--- src/rtl/capture_readout_ctrl.sv ---
// Capture sequencer around the logic analyzer core: arms the core, waits for
// trigger/completion, then streams the circular buffer out oldest-sample-first.
module capture_readout_ctrl #(
  parameter int DATA_WIDTH = 8,
  parameter int ADDR_WIDTH = 11,
  parameter int PRE_TRIG   = 1024
) (
  input  logic                  clk,
  input  logic                  rst_n,
  input  logic                  arm,
  input  logic                  abort,
  output logic                  core_clear_n,
  output logic                  trigger_enable,
  input  logic                  triggered,
  input  logic                  capture_done,
  input  logic [ADDR_WIDTH-1:0] trigger_index,
  output logic                  rd_en,
  output logic [ADDR_WIDTH-1:0] rd_addr,
  input  logic [DATA_WIDTH-1:0] rd_data,
  output logic                  m_valid,
  input  logic                  m_ready,
  output logic [DATA_WIDTH-1:0] m_data,
  output logic                  m_last,
  output logic                  busy,
  output logic [2:0]            state_o,
  output logic                  done_pulse
);

  localparam logic [ADDR_WIDTH:0]   N_CNT   = {1'b1, {ADDR_WIDTH{1'b0}}};
  localparam logic [ADDR_WIDTH-1:0] PRE_OFS = ADDR_WIDTH'(PRE_TRIG);

  typedef enum logic [2:0] {
    S_IDLE      = 3'd0,
    S_CLEAR     = 3'd1,
    S_WAIT_TRIG = 3'd2,
    S_WAIT_DONE = 3'd3,
    S_READ      = 3'd4,
    S_DRAIN     = 3'd5
  } state_t;

  typedef struct packed {
    logic                  last;
    logic [DATA_WIDTH-1:0] data;
  } entry_t;

  state_t                state, state_nxt;
  logic [ADDR_WIDTH:0]   rcnt;
  logic [ADDR_WIDTH-1:0] start_addr;
  entry_t [1:0]          fifo;
  logic                  wr_ptr, rd_ptr;
  logic [1:0]            count;
  logic                  inflight, inflight_last;
  logic                  pop, latch_start, flush;
  logic [1:0]            occ_eff;

  assign busy           = (state != S_IDLE);
  assign state_o        = state;
  assign core_clear_n   = (state != S_CLEAR);
  assign trigger_enable = (state == S_WAIT_TRIG) || (state == S_WAIT_DONE);

  assign m_valid    = (count != 2'd0);
  assign m_data     = fifo[rd_ptr].data;
  assign m_last     = m_valid & fifo[rd_ptr].last;
  assign pop        = m_valid & m_ready;
  assign done_pulse = (state == S_DRAIN) & pop & m_last & ~abort;

  // A pop in this cycle frees a slot for the read issued in this cycle.
  assign occ_eff = count + {1'b0, inflight} - {1'b0, pop};
  assign rd_en   = (state == S_READ) && !abort && (rcnt < N_CNT) && (occ_eff < 2'd2);
  assign rd_addr = start_addr + rcnt[ADDR_WIDTH-1:0];

  always_comb begin
    state_nxt   = state;
    latch_start = 1'b0;
    flush       = 1'b0;
    case (state)
      S_IDLE:      if (arm) state_nxt = S_CLEAR;
      S_CLEAR:     state_nxt = S_WAIT_TRIG;
      S_WAIT_TRIG: begin
        if (triggered && capture_done) begin
          state_nxt   = S_READ;
          latch_start = 1'b1;
        end else if (triggered) begin
          state_nxt = S_WAIT_DONE;
        end
      end
      S_WAIT_DONE: begin
        if (capture_done) begin
          state_nxt   = S_READ;
          latch_start = 1'b1;
        end
      end
      S_READ:      if (rd_en && (rcnt == N_CNT - 1'b1)) state_nxt = S_DRAIN;
      S_DRAIN:     if (pop && m_last) state_nxt = S_IDLE;
      default:     state_nxt = S_IDLE;
    endcase
    if (state != S_IDLE && abort) begin
      state_nxt   = S_IDLE;
      latch_start = 1'b0;
      flush       = 1'b1;
    end
  end

  always_ff @(posedge clk or negedge rst_n) begin
    if (!rst_n) state <= S_IDLE;
    else        state <= state_nxt;
  end

  always_ff @(posedge clk or negedge rst_n) begin
    if (!rst_n) begin
      start_addr <= '0;
      rcnt       <= '0;
    end else if (latch_start) begin
      start_addr <= trigger_index - PRE_OFS;
      rcnt       <= '0;
    end else if (rd_en) begin
      rcnt <= rcnt + 1'b1;
    end
  end

  // Single outstanding read; its last tag rides along into the FIFO.
  always_ff @(posedge clk or negedge rst_n) begin
    if (!rst_n) begin
      inflight      <= 1'b0;
      inflight_last <= 1'b0;
    end else begin
      inflight      <= rd_en;
      inflight_last <= (rcnt == N_CNT - 1'b1);
    end
  end

  always_ff @(posedge clk or negedge rst_n) begin
    if (!rst_n) begin
      fifo   <= '0;
      wr_ptr <= 1'b0;
      rd_ptr <= 1'b0;
      count  <= 2'd0;
    end else if (flush) begin
      wr_ptr <= 1'b0;
      rd_ptr <= 1'b0;
      count  <= 2'd0;
    end else begin
      if (inflight) begin
        fifo[wr_ptr] <= '{last: inflight_last, data: rd_data};
        wr_ptr       <= ~wr_ptr;
      end
      if (pop) rd_ptr <= ~rd_ptr;
      count <= count + {1'b0, inflight} - {1'b0, pop};
    end
  end

endmodule

--- config.mk ---
export PLATFORM = ihp-sg13g2
export DESIGN_NAME = capture_readout_ctrl
export DESIGN_NICKNAME = d
export VERILOG_FILES = /design/src/rtl/capture_readout_ctrl.sv
export SDC_FILE = /design/constraint.sdc
export NUM_CORES = 1
export LEC_CHECK = 0
export BUFFER_PORTS_ARGS = -buffer_cell sg13g2_buf_4
export CORE_AREA = 20 20 128 121
export DETAILED_ROUTE_END_ITERATION = 7
export DIE_AREA = 0 0 148 141
export PLACE_DENSITY = 0.76
export SYNTH_ARGS = -nofsm -noshare
export SYNTH_HDL_FRONTEND = slang
export SYNTH_SLANG_ARGS = --single-unit
--- constraint.sdc ---
create_clock -name clk -period 1.3 [get_ports clk]
set_clock_uncertainty 0.05 [all_clocks]
set_input_delay 0.065 -clock clk [delete_from_list [all_inputs] [get_ports clk]]
set_output_delay 0.065 -clock clk [all_outputs]
set_load 0.02 [all_outputs]
# Word-level counts from Yosys, hierarchy flattened
# Index checks and enable logic that the tools add are counted.
dict set report totals {
  wordCells 86
  output_inout_bits 29
  ff_bits 50
  input_bits 26
}
dict set report classes {
  magnitude_cmp 5
  n_mux 25
  reduce_logical 18
  n_eq_ne 12
  add_sub_neg 5
  n_bitwise 9
}
# cell count
set ops {}
lappend ops {{9-bit two-way mux} 3}
lappend ops {{12-bit two-way mux} 2}
lappend ops {{3-bit two-way mux} 7}
lappend ops {{18-bit bitwise mux} 1}
lappend ops {{3-bit case mux with 6 select lines} 1}
lappend ops {{12-bit by 1-bit adder with 12-bit output (second input constant)} 1}
lappend ops {{12-bit by 11-bit equality test with 1-bit output (second input constant)} 1}
lappend ops {{12-bit < comparator (second input constant)} 1}
lappend ops {{11-bit adder} 1}
lappend ops {{11-bit subtractor (second input constant)} 1}
lappend ops {{9-bit demux with 1-bit select} 1}
lappend ops {{3-bit by 1-bit != test with 1-bit output (second input constant)} 3}
lappend ops {{1-bit logical AND} 8}
lappend ops {{1-bit two-way mux} 8}
lappend ops {{2-bit nonzero test} 4}
lappend ops {{3-bit by 2-bit equality test with 1-bit output (second input constant)} 2}
lappend ops {{3-bit equality test (second input constant)} 2}
lappend ops {{1-bit bitwise AND} 5}
lappend ops {{5-bit AND reduction} 1}
lappend ops {{1-bit by 2-bit < comparator with 1-bit output (second input constant)} 2}
lappend ops {{4-bit by 2-bit != test with 1-bit output (second input constant)} 1}
lappend ops {{1-bit inverter} 4}
lappend ops {{3-bit by 1-bit equality test with 1-bit output (second input constant)} 1}
lappend ops {{3-bit logical NOT} 1}
lappend ops {{other kinds (12)} 12}

# Logic depth before layout (Yosys ltp)
# Gate-level depths: netlist of the first run.
dict set report depth {
  depth_word 9
  ltp_mapped 9
  depth_no_buf 7
}

# Worst setup path after synthesis of the first run
# No wires, ideal clock.
dict set report synth_path {
  path_kind {register to register}
  startpoint {reg state[2] (netlist: state_o[2])}
  endpoint {reg rcnt[5]}
  setup_ps 119
  stages_incl_launch_ff 8
  slack_ps -174
  arrival_ps 1305
  period_less_slack_ps 1474
  path_buffers 1
  t_required_ps 1131
  path_cell_list {dfrbpq_1 > buf_8 > nand2b_1 > nor4_2 > nand4_1 > or2_1 > xnor2_1 > nor2_2}
}
dict set report synth_between {
  elab_chain_len 5
  word_cells_on_any_way 12
  classes_between {eq/ne (3); mux (3); reduce/logical (6)}
}
# item line_no
set synth_lines {}
lappend synth_lines {{start, declared} 46} ;# state_t state, state_nxt;
lappend synth_lines {{start signal, assigned} 106} ;# else state <= state_nxt;
lappend synth_lines {{3-bit equality test} 69} ;# assign rd_en = (state == S_READ) && !abort && (rcnt < N_CNT) && (occ_eff < 2'd2);
lappend synth_lines {{1-bit logical AND (3 in a row)} 69}
lappend synth_lines {{net rd_en} 17} ;# output logic rd_en,
lappend synth_lines {{2-bit nonzero test (no line)} n/a}
lappend synth_lines {{end signal, assigned} 117} ;# rcnt <= rcnt + 1'b1;
lappend synth_lines {{end, declared} 47} ;# logic [ADDR_WIDTH:0] rcnt;
# The timed path passes the listed nets, and every way through them passes these cells.
# A chain may end at the register's enable or synchronous reset.

# Worst setup path in the final report of the first run
dict set report layout_path {
  startpoint {reg rcnt[2]}
  endpoint {out rd_addr[10]}
}
dict set report layout_between {
  elab_chain_len 1
}
# item line_no
set layout_lines {}
lappend layout_lines {{11-bit adder} 70} ;# assign rd_addr = start_addr + rcnt[ADDR_WIDTH-1:0];
lappend layout_lines {{end, declared} 18} ;# output logic [ADDR_WIDTH-1:0] rd_addr,
# Every way passes these cells.

==> results.py, run 1 <==
metrics = {
    "outcome": {
        "status": "complete, but fails checks",
        "violations": "negative setup slack",
    },
    "power": {
        "p_per_area_nw_per_um2": 839,
        "internal-power_w": 0.00426,
        "p_comb_share_pct": 41.2,
        "power_frac_clock_pct": 10.3,
        "peakVddDrop_uv": 9630,
        "switching_share_pct": 28.5,
        "p_seq_share_pct": 48.5,
        "p_switching_w": 0.00170,
        "leakage_nw": 268,
    },
    "logic_synthesis": {
        "syn_nets": 319,
        "synth.largest_area_cell": "dfrbpq_1",
        "ys_top_cells_by_area": "dfrbpq_1, mux2_1, xnor2_1, nand2_1, nor2_1",
        "synth_cells": 293,
        "yosysMostFrequentCell": "dfrbpq_1",
        "synth_seq_cells": 50,
        "ys_top_cells_by_count": "dfrbpq_1, mux2_1, nand2_1",
        "seq_area_frac_synth_pct": 46.9,
        "ys.flop_type": "dfrbpq_1",
        "synth_cell_types": 31,
        "synth_top_area_share_pct": 46.9,
        "synth_area_sq_um": 5220,
        "yosys_warnings": 1,
        "syn_avg_cell_area_sq_um": 17.8,
    },
    "sta": {
        "period_needed_ns": 1.66,
        "rsz0062_at_grt": "yes",
        "slew_violations": 0,
        "finalSetupViolations": 17,
        "worst_slack_ns": -0.364,
        "tns_ns": -2.22,
        "fin_crit_sh_pct": 128,
        "hold_viol": 0,
        "fmax_ghz": 0.601,
        "tightest_slew_ns": 0.289,
        "slew_headroom_pct": 88.5,
        "drv_fanout": 0,
    },
    "cells_and_area": {
        "areaGrowthSynthToFinish_pct": 36.2,
        "fill_cells": 524,
        "multiInputGateArea_sq_um": 2650,
        "drive_above_1_share_pct": 24.1,
        "antenna_cells": 0,
        "nets": 469,
        "regArea_sq_um": 2460,
    },
    "clock_tree": {
        "cts-root-buf": "buf_4",
        "numCtsBuffers": 9,
        "cts.sinks": 50,
        "cts_tree": "done",
        "path_clk_slew_ns": 0.05,
        "h-tree-depth": 3,
        "clockBufferDepth": 2,
        "clkLatencyLatePin_ns": 0.23,
    },
    "die": {
        "taps": 0,
        "fp.coreArea_sq_um": 10600,
        "ioPinCount": 55,
        "die_area_sq_um": 20900,
        "initial_utilization_pct": 49.4,
        "die_h_microns": 141,
        "fp.dieW_microns": 148,
        "fp-row-count": 26,
    },
    "critical_path": {
        "crit_required_ns": 1.19,
        "start_kind": "flip-flop",
        "end_kind": "primary output",
        "arrival_ns": 1.55,
        "ff2ff_setup_slack_ns": -0.07,
        "worst-setup-path-type": "reg -> out",
        "worstPathMaxFanout": 4,
    },
    "drt": {
        "wl_metal4_microns": 286,
        "ant_nets": 0,
        "wl_metal3_mm": 4.27,
        "drtIter0Drc": 146,
        "drt-metal2-wl_mm": 5.80,
        "routed-via-count": 2544,
        "wl_per_cell_microns": 23.1,
        "routed_wl_mm": 10.4,
        "via_per_inst": 5.68,
        "drc": 0,
        "drt_first_pass_iters": 4,
    },
    "placement": {
        "routabilityCongestion": 0.505,
        "io_buffers": 54,
        "hpwl_mm": 7.88,
        "pre_cts_slack_ns": -0.0874,
    },
    "global_route": {
        "grt_pass1_wl_mm": 16.5,
        "grt_pass1_vias": 2684,
        "grt_antenna_before_repair": 0,
        "grt_usage_pct": 6.95,
        "grt_max_degree": 9,
        "grt-ovfl-total": 0,
    },
    "job": {
        "drv_cap": 0,
    },
    "hold_path": {
        "hold_path_class": "in -> reg",
    },
}
[cell type report]
cell class | instances | share of cell area [%]
Inverter | 7 | 0.536
Timing Repair Buffer | 153 | 25.2
Multi-Input combinational cell | 222 | 37.2
Sequential cell | 50 | 34.6
Clock buffer | 10 | 1.94
Clock inverter | 6 | 0.459
[what timing repair did]
item / 4_1_cts / 5_1_grt
gates cloned: 0 / 0
pin swaps: 19 / 21
hold endpoints to repair: 27 / 4
setup endpoints to repair: 20 / 42
setup buffers: 21 / 6
hold buffers: 19 / 1
gates resized for setup: 16 / 19
[critical path: stages (launching register included)]
cell and delay, ns:
dfrbpq_1 0.25, nor2_1 0.07, or3_1 0.17, buf_1 0.09, a221oi_1 0.20, o21ai_1 0.10
nand3_1 0.09, a21o_1 0.10, and4_2 0.17, buf_8 0.08
[path summary, 6_finish.rpt]
check,endpoint,depth (start not counted),from
max,rd_addr[10],9,rcnt[2]$_DFFE_PN0P_
min,start_addr[10]$_DFFE_PN0P_,3,trigger_index[10]
max reg2reg,rcnt[10]$_DFFE_PN0P_,8,inflight$_DFF_PN0_
min reg2reg,inflight$_DFF_PN0_,1,rcnt[11]$_DFFE_PN0P_
max in group asynchronous,rcnt[8]$_DFFE_PN0P_,4,rst_n
min in group asynchronous,fifo[12]$_DFFE_PN0P_,2,rst_n
[flip-flops by register name, summed over array words and instances, names as in the netlist]
signal	cells
count	2
fifo	18
inflight	1
inflight_last	1
rcnt	12
rd_ptr	1
start_addr	11
state_o	3
wr_ptr	1
[through the flow]
step / instances / hold slack (ns) / power [W] / util, % / area, sq um
6_report: 448 / 0.0204 / 0.00597 / 67.3 / 7110
5_1_grt: 448 / 0.00871 / 0.00626 / 67.3 / 7110
4_1_cts: 449 / 0.000137 / 0.00593 / 66.4 / 7010
3_5_place_dp: 395 / 0.199 / 0.00519 / 59.8 / 6310
3_3_place_gp: 395 / 0.196 / 0.00511 / 59.8 / 6310
2_1_floorplan: 293 / 0.0862 / 0.00425 / - / 5250
[placed cells by master (no fill, tap or decap), drive strengths merged]
cell / n
buf: 143
dfrbpq: 50
mux2: 39
nand2: 31
nor2: 29
xnor2: 25
dlygate4sd3: 20
a21oi: 14
inv: 13
o21ai: 10
xor2: 10
nand2b: 9
and2: 9
or2: 7
a22oi: 5
a221oi: 5
nand3: 5
nor3: 5
nand4: 4
nor2b: 3
nand3b: 2
and4: 2
nor4: 2
or4: 2
a21o: 2
or3: 1
and3: 1
[logic make-up (layout without fill, tap and decap cells)]
kind of cell           after synthesis  in the layout  synth area share [%]
AND/OR/NAND/NOR                    112            112                  18.6
flip-flops                          50             50                  46.9
multiplexers                        39             39                  13.5
AO/OA/AOI/OAI                       36             36                  7.08
XOR/XNOR                            35             35                  9.73
buffers and inverters               21            176                  4.13
[metal layers]
metal   vias up  track usage [%]  part of all wire [%]
Metal1     1344                -                     -
Metal2     1147             18.8                    56
Metal3       53             10.1                    41
Metal4        0                0                   2.8
Metal5        -                0                     0
[power by group through the flow]
stage	Combinational (W)	Clock (W)	Sequential [W]
after floorplan	0.00134	0	0.00291
after global placement	0.00222	0	0.00289
after detailed placement	0.00227	0	0.00291
after CTS	0.00242	0.000626	0.00288
after global routing	0.00266	0.000680	0.00292
final	0.00246	0.000616	0.00289
Note: power is estimated with default switching activity, not from simulation.
==> run 2, diff against run 1 <==
Settings changed: GPL_TIMING_DRIVEN from default to 0.
==> run 2 against run 1 <==
Effect of this change: the flow still finishes with violations (negative setup slack); global-route usage rose by 0.59 points; worst hold slack improved by 0.064 ns; wire length rose by 9.7%; clock-buffer cell count fell by 1; largest power group unchanged.
==> results.py, run 2 (synthesized netlist as in run 1, its figures left out) <==
metrics = {
    "sta": {
        "drv_fanout": 0,
        "worst_slack_ns": -0.447,
        "period_needed_ns": 1.75,
        "hold_viol": 0,
        "rsz0062_at_grt": "yes",
        "fmax_ghz": 0.572,
        "tns_ns": -3.30,
        "slew_headroom_pct": 89.8,
        "tightest_slew_ns": 0.257,
        "fin_crit_sh_pct": 134,
        "whs_ns": 0.0845,
        "slew_violations": 0,
        "finalSetupViolations": 16,
    },
    "outcome": {
        "status": "complete, but fails checks",
        "violations": "negative setup slack",
    },
    "clock_tree": {
        "clkLatencyLatePin_ns": 0.24,
        "cts.sinks": 50,
        "path_clk_slew_ns": 0.05,
        "numCtsBuffers": 9,
        "clockBufferDepth": 2,
        "h-tree-depth": 3,
        "cts-root-buf": "buf_4",
        "cts_tree": "done",
    },
    "cells_and_area": {
        "fill_cells": 477,
        "regArea_sq_um": 2470,
        "areaGrowthSynthToFinish_pct": 41.9,
        "mostFrequentLayoutCell": "buf_1",
        "drive_above_1_share_pct": 27.5,
        "fin_cells": 465,
        "reg.largest.list": "fifo: 18 flops, rcnt: 12 flops, start_addr: 11 flops",
        "antenna_cells": 0,
        "largest_register": "fifo",
        "largest_reg_flops": 18,
        "final_util_pct": 70.1,
        "final_area_sq_um": 7410,
        "multiInputGateArea_sq_um": 2650,
        "nets": 487,
        "final_cell_mix": "buf_1, buf_4, mux2_1, dfrbpq_1, xnor2_1",
    },
    "global_route": {
        "grt_pass1_vias": 2734,
        "grt-ovfl-total": 0,
        "grt_antenna_before_repair": 0,
        "grt_pass1_wl_mm": 17.8,
        "grt_max_degree": 9,
        "grt_usage_pct": 7.54,
    },
    "hold_path": {
        "min_from": "m_ready",
        "hold_path_end": "rd_ptr$_DFFE_PN0P_",
        "holdPathStages": 4,
        "hold_path_class": "in -> reg",
    },
    "critical_path": {
        "end_kind": "primary output",
        "worstRegToRegCells": 9,
        "timing.rr.end": "state_o[2]$_DFFE_PN0P_",
        "arrival_ns": 1.63,
        "worst-setup-path-type": "reg -> out",
        "worstPathMaxFanout": 6,
        "r2r-start": "rcnt[3]$_DFFE_PN0P_",
        "start_kind": "flip-flop",
        "ff2ff_setup_slack_ns": -0.28,
        "crit_required_ns": 1.19,
    },
    "drt": {
        "drt_first_pass_iters": 4,
        "drtIter0Drc": 172,
        "wl_per_cell_microns": 24.4,
        "drc": 0,
        "ant_nets": 0,
        "routed-via-count": 2667,
        "via_per_inst": 5.74,
        "routed_wl_mm": 11.4,
    },
    "die": {
        "fp.dieW_microns": 148,
        "die_area_sq_um": 20900,
        "ioPinCount": 55,
        "taps": 0,
        "initial_utilization_pct": 49.4,
        "fp.coreArea_sq_um": 10600,
        "die_h_microns": 141,
        "fp-row-count": 26,
    },
    "placement": {
        "dpl.cell_count": 367,
        "placed_area_sq_um": 6180,
        "hpwl_mm": 7.55,
        "io_buffers": 54,
        "routabilityCongestion": 0.499,
    },
    "job": {
        "drv_cap": 0,
    },
    "power": {
        "p_per_area_nw_per_um2": 834,
        "leakage_nw": 263,
        "peakVddDrop_uv": 8460,
    },
}
## run 2: cell count changes in the layout (fill, tap and decap cells not counted), sizes merged
cell / change
buf: +17
## run 2: what timing repair did
| item | in CTS | in global routing |
|---|---|---|
| setup buffers | 67 | 25 |
| endpoints found under the setup margin | 51 | 49 |
| hold buffers | 19 | 1 |
| pin swaps | 24 | 25 |
| gates resized for setup | 40 | 31 |
| hold endpoints to repair | 27 | 1 |
| cloned | 0 | 0 |
## run 2: layout make-up
class / count / share of cell area, %
Clock inverter: 6 / 0.441
Buffer: 10 / 1.57
Clock buffer: 9 / 1.76
Multi-Input combinational cell: 222 / 35.8
Sequential cell: 50 / 33.4
Inverter: 7 / 0.514
Timing Repair Buffer: 161 / 26.5
## run 2: worst max-delay path by stage
stage	startpoint	end	slack [ns]	cells after the start
3_3_place_gp	rcnt[0]$_DFFE_PN0P_	rd_addr[10]	-0.23	9
2_1_floorplan	state_o[2]$_DFFE_PN0P_	rcnt[5]$_DFFE_PN0P_	-0.13	7
3_5_place_dp	state_o[0]$_DFFE_PN0P_	start_addr[0]$_DFFE_PN0P_	-0.45	10
5_1_grt	rcnt[1]$_DFFE_PN0P_	rd_addr[10]	-0.54	10
4_1_cts	rcnt[3]$_DFFE_PN0P_	rd_addr[9]	-0.41	9
6_report	rcnt[1]$_DFFE_PN0P_	rd_addr[10]	-0.45	10
## run 2: through the flow
stage	worst slack, ns	total power (W)
final	-0.447	0.00618
after global routing	-0.540	0.00648
after CTS	-0.413	0.00611
after detailed placement	-0.449	0.00514
after global placement	-0.234	0.00504
after floorplan	-0.129	0.00425
## run 2: power breakdown
part / total, W / internal (W) / switching (W)
Clock: 0.000626 / 0.000269 / 0.000356
Sequential: 0.00293 / 0.00268 / 0.000242
Combinational: 0.00263 / 0.00144 / 0.00118
Total: 0.00618 / 0.00440 / 0.00178
## run 2: critical path, cell delays in order (launching register included)
cell,delay [ns]
dfrbpq_2,0.21
a22oi_1,0.09
or3_1,0.23
buf_1,0.10
a221oi_1,0.19
o21ai_1,0.11
nand3_1,0.05
buf_4,0.10
a21o_1,0.07
and4_2,0.17
buf_8,0.08
## run 2: routing by layer
| layer | share of wire (%) | vias up | GRT usage [%] | wire length, microns |
|---|---|---|---|---|
| Metal1 | - | 1380 | - | - |
| Metal2 | 56 | 1240 | 19.9 | 6420 |
| Metal3 | 41 | 47 | 11.3 | 4710 |
| Metal4 | 2.2 | 0 | 0 | 248 |
| Metal5 | 0 | - | 0 | 0 |
